==> src/rtl/pipe_skid_stage.sv <==
// rtl/pipe_skid_stage.sv - chained valid/ready register slices with one-entry skid buffers, flush and stall
// Optional feature macro: PIPE_OCC_COUNT_EN (adds the registered occupancy output)

module pipe_skid_stage #(
    parameter int               WIDTH     = 32,
    parameter int               DEPTH     = 1,
    parameter logic [WIDTH-1:0] RESET_VAL = '0
) (
    input  logic             clk,
    input  logic             rst_n,
    input  logic             flush,
    input  logic             stall,
    input  logic             in_valid,
    output logic             in_ready,
    input  logic [WIDTH-1:0] in_data,
    output logic             out_valid,
    input  logic             out_ready,
    output logic [WIDTH-1:0] out_data
`ifdef PIPE_OCC_COUNT_EN
    ,
    output logic [$clog2(2*DEPTH+1)-1:0] occupancy
`endif
);

    // Per-slice state: main holds the older entry, skid the younger one.
    logic [DEPTH-1:0] main_valid;
    logic [DEPTH-1:0] skid_valid;
    logic [WIDTH-1:0] main_data [DEPTH];
    logic [WIDTH-1:0] skid_data [DEPTH];

    // Handshakes into (up_xfer) and out of (dn_xfer) each slice this cycle.
    logic [DEPTH-1:0] up_xfer;
    logic [DEPTH-1:0] dn_xfer;

    for (genvar k = 0; k < DEPTH; k++) begin : g_slice
        logic             up_valid;
        logic [WIDTH-1:0] up_data;
        logic             dn_ready;

        if (k == 0) begin : g_head
            assign up_valid = in_valid;
            assign up_data  = in_data;
        end else begin : g_link
            assign up_valid = main_valid[k-1];
            assign up_data  = main_data[k-1];
        end

        // A slice's ready is its registered !skid_valid, so out_ready never
        // reaches in_ready combinationally.
        if (k == DEPTH - 1) begin : g_tail
            assign dn_ready = out_ready;
        end else begin : g_inner
            assign dn_ready = !skid_valid[k+1];
        end

        // Stall gates every handshake, which freezes the whole chain.
        assign up_xfer[k] = up_valid && !skid_valid[k] && !stall;
        assign dn_xfer[k] = main_valid[k] && dn_ready && !stall;

        // Slice state machine: EMPTY / FULL1 (main only) / FULL2 (main + skid).
        always_ff @(posedge clk or negedge rst_n) begin
            if (!rst_n) begin
                main_valid[k] <= 1'b0;
                skid_valid[k] <= 1'b0;
                main_data[k]  <= RESET_VAL;
                skid_data[k]  <= RESET_VAL;
            end else if (flush) begin
                main_valid[k] <= 1'b0;
                skid_valid[k] <= 1'b0;
                main_data[k]  <= RESET_VAL;
                skid_data[k]  <= RESET_VAL;
            end else if (dn_xfer[k]) begin
                if (skid_valid[k]) begin
                    // FULL2 -> FULL1: skid entry advances into main.
                    main_data[k]  <= skid_data[k];
                    skid_valid[k] <= 1'b0;
                end else if (up_xfer[k]) begin
                    // FULL1 with pass-through: main is replaced.
                    main_data[k] <= up_data;
                end else begin
                    // FULL1 -> EMPTY: data is kept, only valid drops.
                    main_valid[k] <= 1'b0;
                end
            end else if (up_xfer[k]) begin
                if (main_valid[k]) begin
                    // FULL1 -> FULL2: downstream is blocked, park in skid.
                    skid_data[k]  <= up_data;
                    skid_valid[k] <= 1'b1;
                end else begin
                    // EMPTY -> FULL1.
                    main_data[k]  <= up_data;
                    main_valid[k] <= 1'b1;
                end
            end
        end
    end

    assign in_ready  = !skid_valid[0] && !stall;
    assign out_valid = main_valid[DEPTH-1] && !stall;
    assign out_data  = main_data[DEPTH-1];

`ifdef PIPE_OCC_COUNT_EN
    localparam int OCC_W = $clog2(2*DEPTH+1);

    logic in_fire;
    logic out_fire;

    assign in_fire  = in_valid && in_ready;
    assign out_fire = out_valid && out_ready;

    // Entry counter: a flush-cycle input is discarded, so flush wins outright.
    always_ff @(posedge clk or negedge rst_n) begin
        if (!rst_n) begin
            occupancy <= '0;
        end else if (flush) begin
            occupancy <= '0;
        end else if (in_fire && !out_fire) begin
            occupancy <= occupancy + OCC_W'(1);
        end else if (out_fire && !in_fire) begin
            occupancy <= occupancy - OCC_W'(1);
        end
    end
`endif

endmodule

==> config.mk <==
export PLATFORM = ihp-sg13g2
export DESIGN_NAME = pipe_skid_stage
export DESIGN_NICKNAME = d
export VERILOG_FILES = /design/src/rtl/pipe_skid_stage.sv
export SDC_FILE = /design/constraint.sdc
export NUM_CORES = 1
export LEC_CHECK = 0
export BUFFER_PORTS_ARGS = -buffer_cell sg13g2_buf_2
export CAP_MARGIN = 20
export CORE_ASPECT_RATIO = 2
export CORE_MARGIN = 25
export CORE_UTILIZATION = 35
export CTS_BUF_LIST = sg13g2_buf_8
export CTS_CLUSTER_DIAMETER = 120
export DETAILED_ROUTE_END_ITERATION = 8
export PLACE_DENSITY_LB_ADDON = 0.12
export REMOVE_ABC_BUFFERS = 1
export SLEW_MARGIN = 10
export SYNTH_ARGS = -nofsm -noshare
export SYNTH_HDL_FRONTEND = slang
export SYNTH_SLANG_ARGS = --single-unit
==> constraint.sdc <==
create_clock -name clk -period 1.3 [get_ports clk]
set_clock_uncertainty 0.1 [all_clocks]
set_input_delay 0.13 -clock clk [delete_from_list [all_inputs] [get_ports clk]]
set_output_delay 0.13 -clock clk [all_outputs]
set_load 0.05 [all_outputs]
==> run metrics, run 1 <==
final setup vio count 0; vias per inst 5.537; latest clock arrival within the worst-skew pair 0.22 ns; post-route setup TNS 0 ns; Placed Instance Area 6958 µm²; WHS Path Cells 3; first-pass GRT wire length 18750 µm; Tapcells 0; ANT cells 0; Critical Path Source main_valid; reg2reg setup slack 0.07 ns; commonest non-fill, non-tap cell in the layout buf_2; die area 33520 µm²; most frequent cell on the critical path buf_8; floorplan row count 48; area delta synth->final 24.90%; Clock Tree Buf Depth 2; CTS Sinks 66; via count 2392; HPWL after DPL 9870 µm; worst min path class in -> reg; fillers 1062; status finished with violations; CTS Root Cell buf_8; end of the critical path out_data[23]; nets 458; RR Endpoint out_data[23]; CP max-delay cell dfrbpq_1; startpoint types flip-flop; die width 142.6 µm; Critical R2R Launch main_valid; CP max stage delay 0.20 ns; H-tree depth 4; Worst EP arrival 1.24 ns; Initial Util 0.3605; WS Path Type reg -> reg; CP Cell Sequence nor2b_2 -> and3_1 -> buf_8 -> buf_8 -> mux2_1 -> a21o_1; GRT Total Usage 0.05363; Final Max Slew Viols 0; Post-Route WL 12320 µm; synthesized area 5997 µm²; Tcrit/Tclk final 0.9489; Core Region 16630 µm²; maximum capacitance violations 0; NetSw 0.8950 mW; Combinational Power Share 0.098; gpl congestion 0.5199; layout cell share with drive strength beyond 1 0.2639; CTS buffer count 17; vias in the first global route 2674; family with the most delay on the worst path simple AND/OR/NAND/NOR gates; Mapped Cells 298; largest net degree at the start of global routing 17; critical path buffer and inverter count 2; grt total ovfl 0; measured slew at the worst slew-check pin 0.2388 ns; P_leak 606.3 nW; number of DRC markers in iteration 0 74; Yosys reg bits 66; commonest cells after routing, fill and taps aside buf_2, dfrbpq_1, mux2_1, inv_1, nor2b_1; Hold-fix buffers, CTS 0; worst vdd ir 18110 µV; Ys Warns 1; fin area 7490 µm²; R2R depth 6; pins over their fanout limit 1; mean area per synthesized cell 20.12 µm²; post-synth top area cell dfrbpq_1; Slew Limit Headroom 0.9048; failing checks fanout limit; post-layout min period 1.234 ns; Internal Power 4.136 mW; Worst-path clk slew 0.03 ns; endpoints failing hold 0; Port-buffer cells 71; CP endpoint kind flip-flop; Sequential Power Share 0.589; die height 235.1 µm; post-synthesis cell type count 19; Pwr per Cell Area 671.8 nW/µm²; Clock power frac 0.313; Post-DRT Antenna Nets 0; switch share 0.1779; synth top area cells dfrbpq_1, mux2_1, a21o_1, nor2b_1, nor3_1; register area share after synthesis 0.5392; io pins 72; most common flop cell mapped by yosys dfrbpq_1; WL/cell 28.52 µm; 1st-pass router iterations 2; critical path depth in cells 6; top cell type's share of synthesized area 0.5392; post-place setup slack 0.05568 ns; CP Max Fanout 8; Worst Slack Setup Final 0.06638 ns; CTS tree built; fmax 810.6 MHz; Req. time, crit path 1.31 ns; # DRC 0; initial antenna violation count 0; RSZ-0062 raised after global routing no
[tightest hold or removal path, cell delays in order]
cell	delay, ns
buf_2	0.07
a21oi_1	0.07
nor2b_1	0.04
[layer usage]
metal / track usage / routed length [µm] / vias to the layer above
Metal5: 0 / 0 / -
Metal1: - / - / 1309
Metal4: 0 / 28 / 0
Metal3: 0.08028 / 5194 / 4
Metal2: 0.1407 / 7098 / 1079
[area by class of cell]
cell class	instances	area (µm²)	share of cell area
Sequential cell	66	3233	0.4317
Multi-Input combinational cell	176	2302	0.3074
Timing Repair Buffer	126	1297	0.1732
Clock buffer	17	401.0	0.05354
Inverter	33	179.6	0.02398
Clock inverter	14	76.20	0.01017
[kinds of logic (layout without fill, tap and decap cells)]
logic type | count (synthesis) | after routing | synth area share
buf+inv | 56 | 190 | 0.07685
compound gates | 36 | 36 | 0.07503
mux | 64 | 64 | 0.1936
simple gates | 76 | 76 | 0.1153
flops | 66 | 66 | 0.5392
[Yosys cell counts, types with 3 or more instances]
cell type,instances
dfrbpq_1,66
nor2_1,3
a21o_1,32
mux2_1,64
nor2b_1,33
buf_2,5
buf_8,6
inv_1,33
nor3_1,32
buf_1,11
[timing repair]
| item | in CTS | in global routing |
|---|---|---|
| endpoints found under the setup margin | 0 | 22 |
| setup buffers | 0 | 6 |
| resized for setup | 0 | 2 |
[through the flow]
stage	instances	power [mW]	hold slack, ns	utilization
after detailed placement	395	3.483	0.2108	0.4183
after global routing	432	5.202	0.005943	0.4503
final	432	5.032	0.01793	0.4503
after global placement	395	3.481	0.2089	0.4183
after CTS	426	5.064	0.007771	0.4470
after floorplan	275	3.251	0.08585	-
[sequential cells by signal, indices dropped and copies added, names as in the netlist]
name / cells
out_data: 32
skid_data: 32
main_valid: 1
skid_valid: 1
[how the worst min path moves through the flow]
stage / start / slack (ns) / to
global placement: skid_data[25] / 0.21 / skid_data[25]
detailed placement: skid_data[6] / 0.21 / skid_data[6]
CTS: in_valid / 0.008 / skid_valid
global route: in_valid / 0.006 / skid_valid
floorplan: flush / 0.09 / main_valid
finish: in_valid / 0.02 / skid_valid
[power by group through the flow]
stage | logic, mW | clock network [mW] | registers (mW)
final | 0.491 | 1.58 | 2.96
after global routing | 0.535 | 1.69 | 2.98
after CTS | 0.496 | 1.60 | 2.97
after detailed placement | 0.494 | 0 | 2.99
after global placement | 0.494 | 0 | 2.99
after floorplan | 0.195 | 0 | 3.06
(Power assumes the default switching activity.)
==> inputs of run 2 (changes only) <==
--- a/config.mk
+++ b/config.mk
@@ -13,6 +13,7 @@
 export CTS_BUF_LIST = sg13g2_buf_8
 export CTS_CLUSTER_DIAMETER = 120
 export DETAILED_ROUTE_END_ITERATION = 8
+export MAX_ROUTING_LAYER = Metal4
 export PLACE_DENSITY_LB_ADDON = 0.12
 export REMOVE_ABC_BUFFERS = 1
 export SLEW_MARGIN = 10
==> constraint.sdc (replaced) <==
create_clock -name clk -period 1.42 [get_ports clk]
set_clock_uncertainty 0.1 [all_clocks]
set_input_delay 0.142 -clock clk [delete_from_list [all_inputs] [get_ports clk]]
set_output_delay 0.142 -clock clk [all_outputs]
set_load 0.05 [all_outputs]
==> run 2 against run 1 <==
  * The flow still finishes with violations (fanout limit)
  * Maximum frequency down 8.4%
  * Worst hold slack better by 0.010 ns
  * Combinational power down 12%
  * Non-clock buffer count down 4
  * Largest cell class unchanged
  * Via count about the same
  * Sequential share of layout area up 1.4 points
  * Critical path type unchanged
==> run metrics, run 2 (synthesized netlist as in run 1, its figures left out) <==
Final Max Slew Viols 0 (unchanged); Worst-path clk slew 0.03 ns (about the same); final setup vio count 0 (unchanged); commonest cells after routing, fill and taps aside buf_2, dfrbpq_1, mux2_1, inv_1, buf_1; first-pass GRT wire length 18830 µm (+0.43%); CP Cell Sequence nor2b_2 -> and3_1 -> buf_1 -> mux2_1 -> a21o_1; startpoint types flip-flop; commonest non-fill, non-tap cell in the layout buf_2; number of DRC markers in iteration 0 72 (-2.7%); critical path buffer and inverter count 1 (-1); layout cell share with drive strength beyond 1 0.2407 (-0.02323); final hold slack 0.02828 ns (+0.01034 ns); HPWL after DPL 10050 µm (+1.8%); fmax 742.4 MHz (-8.4%); CP Max Fanout 6 (-2); CP max-delay cell and3_1; nets 454 (-0.87%); P_leak 620.3 nW (+2.3%); dpl cells 395 (unchanged); RSZ-0062 raised after global routing yes; io pins 72 (unchanged); Worst Slack Setup Final 0.07297 ns (+0.006594 ns); WS Path Type reg -> reg; Req. time, crit path 1.43 ns (+0.12 ns); worst vdd ir 3485 µV (-81%); initial antenna violation count 0 (unchanged); CTS buffer count 17 (unchanged); CP max stage delay 0.23 ns (+0.03 ns); Core Util, Final 0.4359 (-0.01440); endpoints failing hold 0 (unchanged); largest net degree at the start of global routing 17 (unchanged); Critical Path Source main_valid; status finished with violations; pins over their fanout limit 1 (unchanged); area delta synth->final 20.91%; H-tree depth 4 (unchanged); failing checks fanout limit; CTS tree built; Tcrit/Tclk final 0.9486 (about the same); routed wl Metal3 5242 µm (+0.92%); CP endpoint kind flip-flop; 1st-pass router iterations 4 (+2); post-route setup TNS 0 ns (unchanged); post-route insts no fill 428 (-0.93%); GRT Total Usage 0.07502 (+0.02139); WL Metal4 9 µm (-68%); grt total ovfl 0 (unchanged); Slew Limit Headroom 0.9057 (+0.0009420); post-place setup slack 0.05443 ns (-0.001257 ns); hold_sp in_valid; Core Region 16630 µm² (unchanged); floorplan row count 48 (unchanged); gpl congestion 0.6478 (+25%); Critical R2R Launch main_valid; Placed Instance Area 6755 µm² (-2.9%); fin area 7250 µm² (-3.2%); Worst EP arrival 1.36 ns (+0.12 ns); Clock Tree Buf Depth 2 (unchanged); Initial Util 0.3605 (unchanged); Post-DRT Antenna Nets 0 (unchanged); WL/cell 29.85 µm (+4.7%); vias in the first global route 2602 (-2.7%); ANT cells 0 (unchanged); total power 4.589 mW (-8.8%); Hold-fix buffers, CTS 0 (unchanged); measured slew at the worst slew-check pin 0.2364 ns (-0.002362 ns); Pwr per Cell Area 632.9 nW/µm² (-5.8%); Post-Route WL 12780 µm (+3.7%); via count 2391 (-0.042%); Tapcells 0 (unchanged); post-layout min period 1.347 ns (+0.1134 ns); vias per inst 5.586 (+0.89%); die height 235.1 µm (unchanged); # DRC 0 (unchanged); maximum capacitance violations 0 (unchanged); die area 33520 µm² (unchanged); DRT Metal2 WL 7524 µm (+6.0%); family with the most delay on the worst path simple AND/OR/NAND/NOR gates; CTS Root Cell buf_8; latest clock arrival within the worst-skew pair 0.23 ns (about the same); worst min path class in -> reg; CTS Sinks 66 (unchanged); die width 142.6 µm (unchanged); Port-buffer cells 71 (unchanged); fillers 1034 (-2.6%)
-- run 2: worst paths after layout --
check	endpoint	slack (ns)	depth (start not counted)
worst max register to register	out_data[29]	0.07	5
min in group asynchronous	skid_data[2]	0.05	1
worst min register to register	skid_data[24]	0.21	1
worst max-delay path	out_data[29]	0.07	5
max in group asynchronous	out_data[20]	0.71	3
worst min-delay path	skid_valid	0.03	3
-- run 2: where the power goes --
part | internal, mW | total (mW) | switching, mW
Sequential | 2.67 | 2.71 | 0.0431
Combinational | 0.196 | 0.430 | 0.234
Clock | 0.899 | 1.44 | 0.544
-- run 2: layer usage --
| metal | track usage | share of wire | vias to the layer above |
|---|---|---|---|
| Metal1 | - | - | 1308 |
| Metal2 | 0.1440 | 0.59 | 1077 |
| Metal3 | 0.07974 | 0.41 | 6 |
| Metal4 | 0 | 0.00070 | 0 |
| Metal5 | - | 0 | - |
-- run 2: what timing repair did --
| item | CTS | global route |
|---|---|---|
| gates resized for setup | 0 | 2 |
| endpoints found under the setup margin | 0 | 18 |
| setup buffers | 0 | 2 |
-- run 2: worst min-delay path: stages --
cell and delay (ns):
buf_2 0.08, a21oi_1 0.07, nor2b_1 0.03
-- run 2: cell type report --
type / count / area [µm²] / area share
Clock buffer: 17 / 401.0 / 0.05531
Clock inverter: 14 / 76.20 / 0.01051
Inverter: 33 / 179.6 / 0.02477
Multi-Input combinational cell: 176 / 2302 / 0.3176
Sequential cell: 66 / 3233 / 0.4459
Timing Repair Buffer: 122 / 1058 / 0.1459
==> inputs of run 3 (changes only) <==
--- a/config.mk
+++ b/config.mk
@@ -15,6 +15,7 @@
 export DETAILED_ROUTE_END_ITERATION = 8
 export MAX_ROUTING_LAYER = Metal4
 export PLACE_DENSITY_LB_ADDON = 0.12
+export RECOVER_POWER = 50
 export REMOVE_ABC_BUFFERS = 1
 export SLEW_MARGIN = 10
 export SYNTH_ARGS = -nofsm -noshare
==> run 3 against run 2 <==
  * The run still ends with fanout limit unresolved
  * Worst setup slack got worse by 0.00068 ns
  * Worst hold slack about the same
  * Maximum frequency hardly changed
  * Final area is 0.33% lower
  * Total power shrank 0.15%
  * Critical endpoint unchanged
  * Via count down 0.33%
  * Clock power is essentially flat
  * Sequential power barely moved
  * Die area did not move
  * Largest cell class unchanged
==> run metrics, run 3 (synthesized netlist as in run 1, its figures left out) <==
status finished with violations; failing checks fanout limit; HPWL after DPL 10050 µm (unchanged); Worst Slack Setup Final 0.07229 ns (-0.0006843 ns); dpl cells 395 (unchanged); Final Max Slew Viols 0 (unchanged); layout cell share with drive strength beyond 1 0.2103 (-0.03037); initial antenna violation count 0 (unchanged); die width 142.6 µm (unchanged); Slew Limit Headroom 0.9041 (-0.001558); Tapcells 0 (unchanged); Hold-fix buffers, CTS 0 (unchanged); nets 454 (unchanged); fmax 742.0 MHz (about the same); critical path depth in cells 5 (unchanged); worst vdd ir 3484 µV (about the same); WS Path Type reg -> reg; post-route insts no fill 428 (unchanged); pins over their fanout limit 1 (unchanged); Port-buffer cells 71 (unchanged); latest clock arrival within the worst-skew pair 0.23 ns (about the same); CP max-delay cell and3_1; CTS Sinks 66 (unchanged); Req. time, crit path 1.43 ns (about the same); Post-DRT Antenna Nets 0 (unchanged); CP endpoint kind flip-flop; routed wl Metal3 5215 µm (-0.52%); WL/cell 29.74 µm (-0.38%); DRT Metal2 WL 7503 µm (-0.28%); CTS Root Cell buf_8; Post-Route WL 12730 µm (-0.38%); Critical R2R Launch main_valid; family with the most delay on the worst path simple AND/OR/NAND/NOR gates; Initial Util 0.3605 (unchanged); io pins 72 (unchanged); measured slew at the worst slew-check pin 0.2403 ns (+0.003907 ns); endpoints failing hold 0 (unchanged); maximum capacitance violations 0 (unchanged); fin area 7227 µm² (-0.33%); final setup vio count 0 (unchanged); commonest cells after routing, fill and taps aside buf_2, dfrbpq_1, mux2_1, buf_1, inv_1; H-tree depth 4 (unchanged); post-place setup slack 0.05443 ns (unchanged); CP Max Fanout 6 (unchanged); Critical Path Source main_valid; worst min path class in -> reg; R2R depth 5 (unchanged); gpl congestion 0.6478 (unchanged); reg2reg setup slack 0.07 ns (about the same); Worst-path clk slew 0.03 ns (about the same); # DRC 0 (unchanged); Clock Tree Buf Depth 2 (unchanged); P_leak 620.1 nW (about the same); CTS buffer count 17 (unchanged); vias in the first global route 2602 (unchanged); CP Cell Sequence nor2b_2 -> and3_1 -> buf_1 -> mux2_1 -> a21o_1; grt total ovfl 0 (unchanged); Core Util, Final 0.4344 (-0.001418); area delta synth->final 20.51%; WL Metal4 9 µm (unchanged); commonest non-fill, non-tap cell in the layout buf_2; Placed Instance Area 6755 µm² (unchanged); CTS tree built; first-pass GRT wire length 18830 µm (unchanged); vias per inst 5.568 (-0.33%); 1st-pass router iterations 4 (unchanged); critical path buffer and inverter count 1 (unchanged); final hold slack 0.02845 ns (+0.0001745 ns); Worst EP arrival 1.36 ns (about the same); die area 33520 µm² (unchanged); Core Region 16630 µm² (unchanged); die height 235.1 µm (unchanged); largest net degree at the start of global routing 17 (unchanged); end of the critical path out_data[29]; CP max stage delay 0.23 ns (about the same); Register Area 3233 µm² (unchanged); number of DRC markers in iteration 0 66 (-8.3%); Tcrit/Tclk final 0.9491 (about the same); post-layout min period 1.348 ns (+0.0006843 ns); startpoint types flip-flop; via count 2383 (-0.33%); total power 4.582 mW (-0.15%); Pwr per Cell Area 634.0 nW/µm² (+0.17%); area occupied by multi-input gates 2302 µm² (unchanged); fillers 1036 (+0.19%); GRT Total Usage 0.07502 (unchanged); RR Endpoint out_data[29]; floorplan row count 48 (unchanged); RSZ-0062 raised after global routing yes; post-route setup TNS 0 ns (unchanged); ANT cells 0 (unchanged)
[run 3: layout make-up]
type / count / share of cell area
inverter: 33 / 0.02486
clock inverter: 14 / 0.01054
sequential: 66 / 0.4474
clock buffer: 17 / 0.05549
timing repair buffer: 122 / 0.1431
multi-input combinational: 176 / 0.3186
[run 3: what timing repair did]
action / 4_1_cts / 5_1_grt
setup endpoints to repair: 0 / 18
gates resized for setup: 0 / 2
setup buffers: 0 / 2
[run 3: tightest hold or removal path, cell delays in order]
cell and delay (ns):
buf_2 0.08, a21oi_1 0.07, nor2b_1 0.03
[run 3: worst min-delay path by stage]
stage | start | end | slack [ns] | cells after the start
3_5_place_dp | skid_data[3] | skid_data[3] | 0.21 | 1
6_report | in_valid | skid_valid | 0.03 | 3
3_3_place_gp | skid_data[8] | skid_data[8] | 0.21 | 1
5_1_grt | in_valid | skid_valid | 0.02 | 3
2_1_floorplan | flush | main_valid | 0.1 | 1
4_1_cts | in_valid | skid_valid | 0.01 | 3
[run 3: power breakdown]
part / internal (mW) / switching (mW) / total, mW
Clock: 0.899 / 0.543 / 1.44
Sequential: 2.67 / 0.0426 / 2.71
Combinational: 0.192 / 0.233 / 0.425
[run 3: metal layers]
layer | global-route usage | vias to the layer above | share of wire
Metal4 | 0 | 0 | 0.00071
Metal1 | - | 1309 | -
Metal2 | 0.1440 | 1068 | 0.59
Metal3 | 0.07974 | 6 | 0.41
Metal5 | - | - | 0
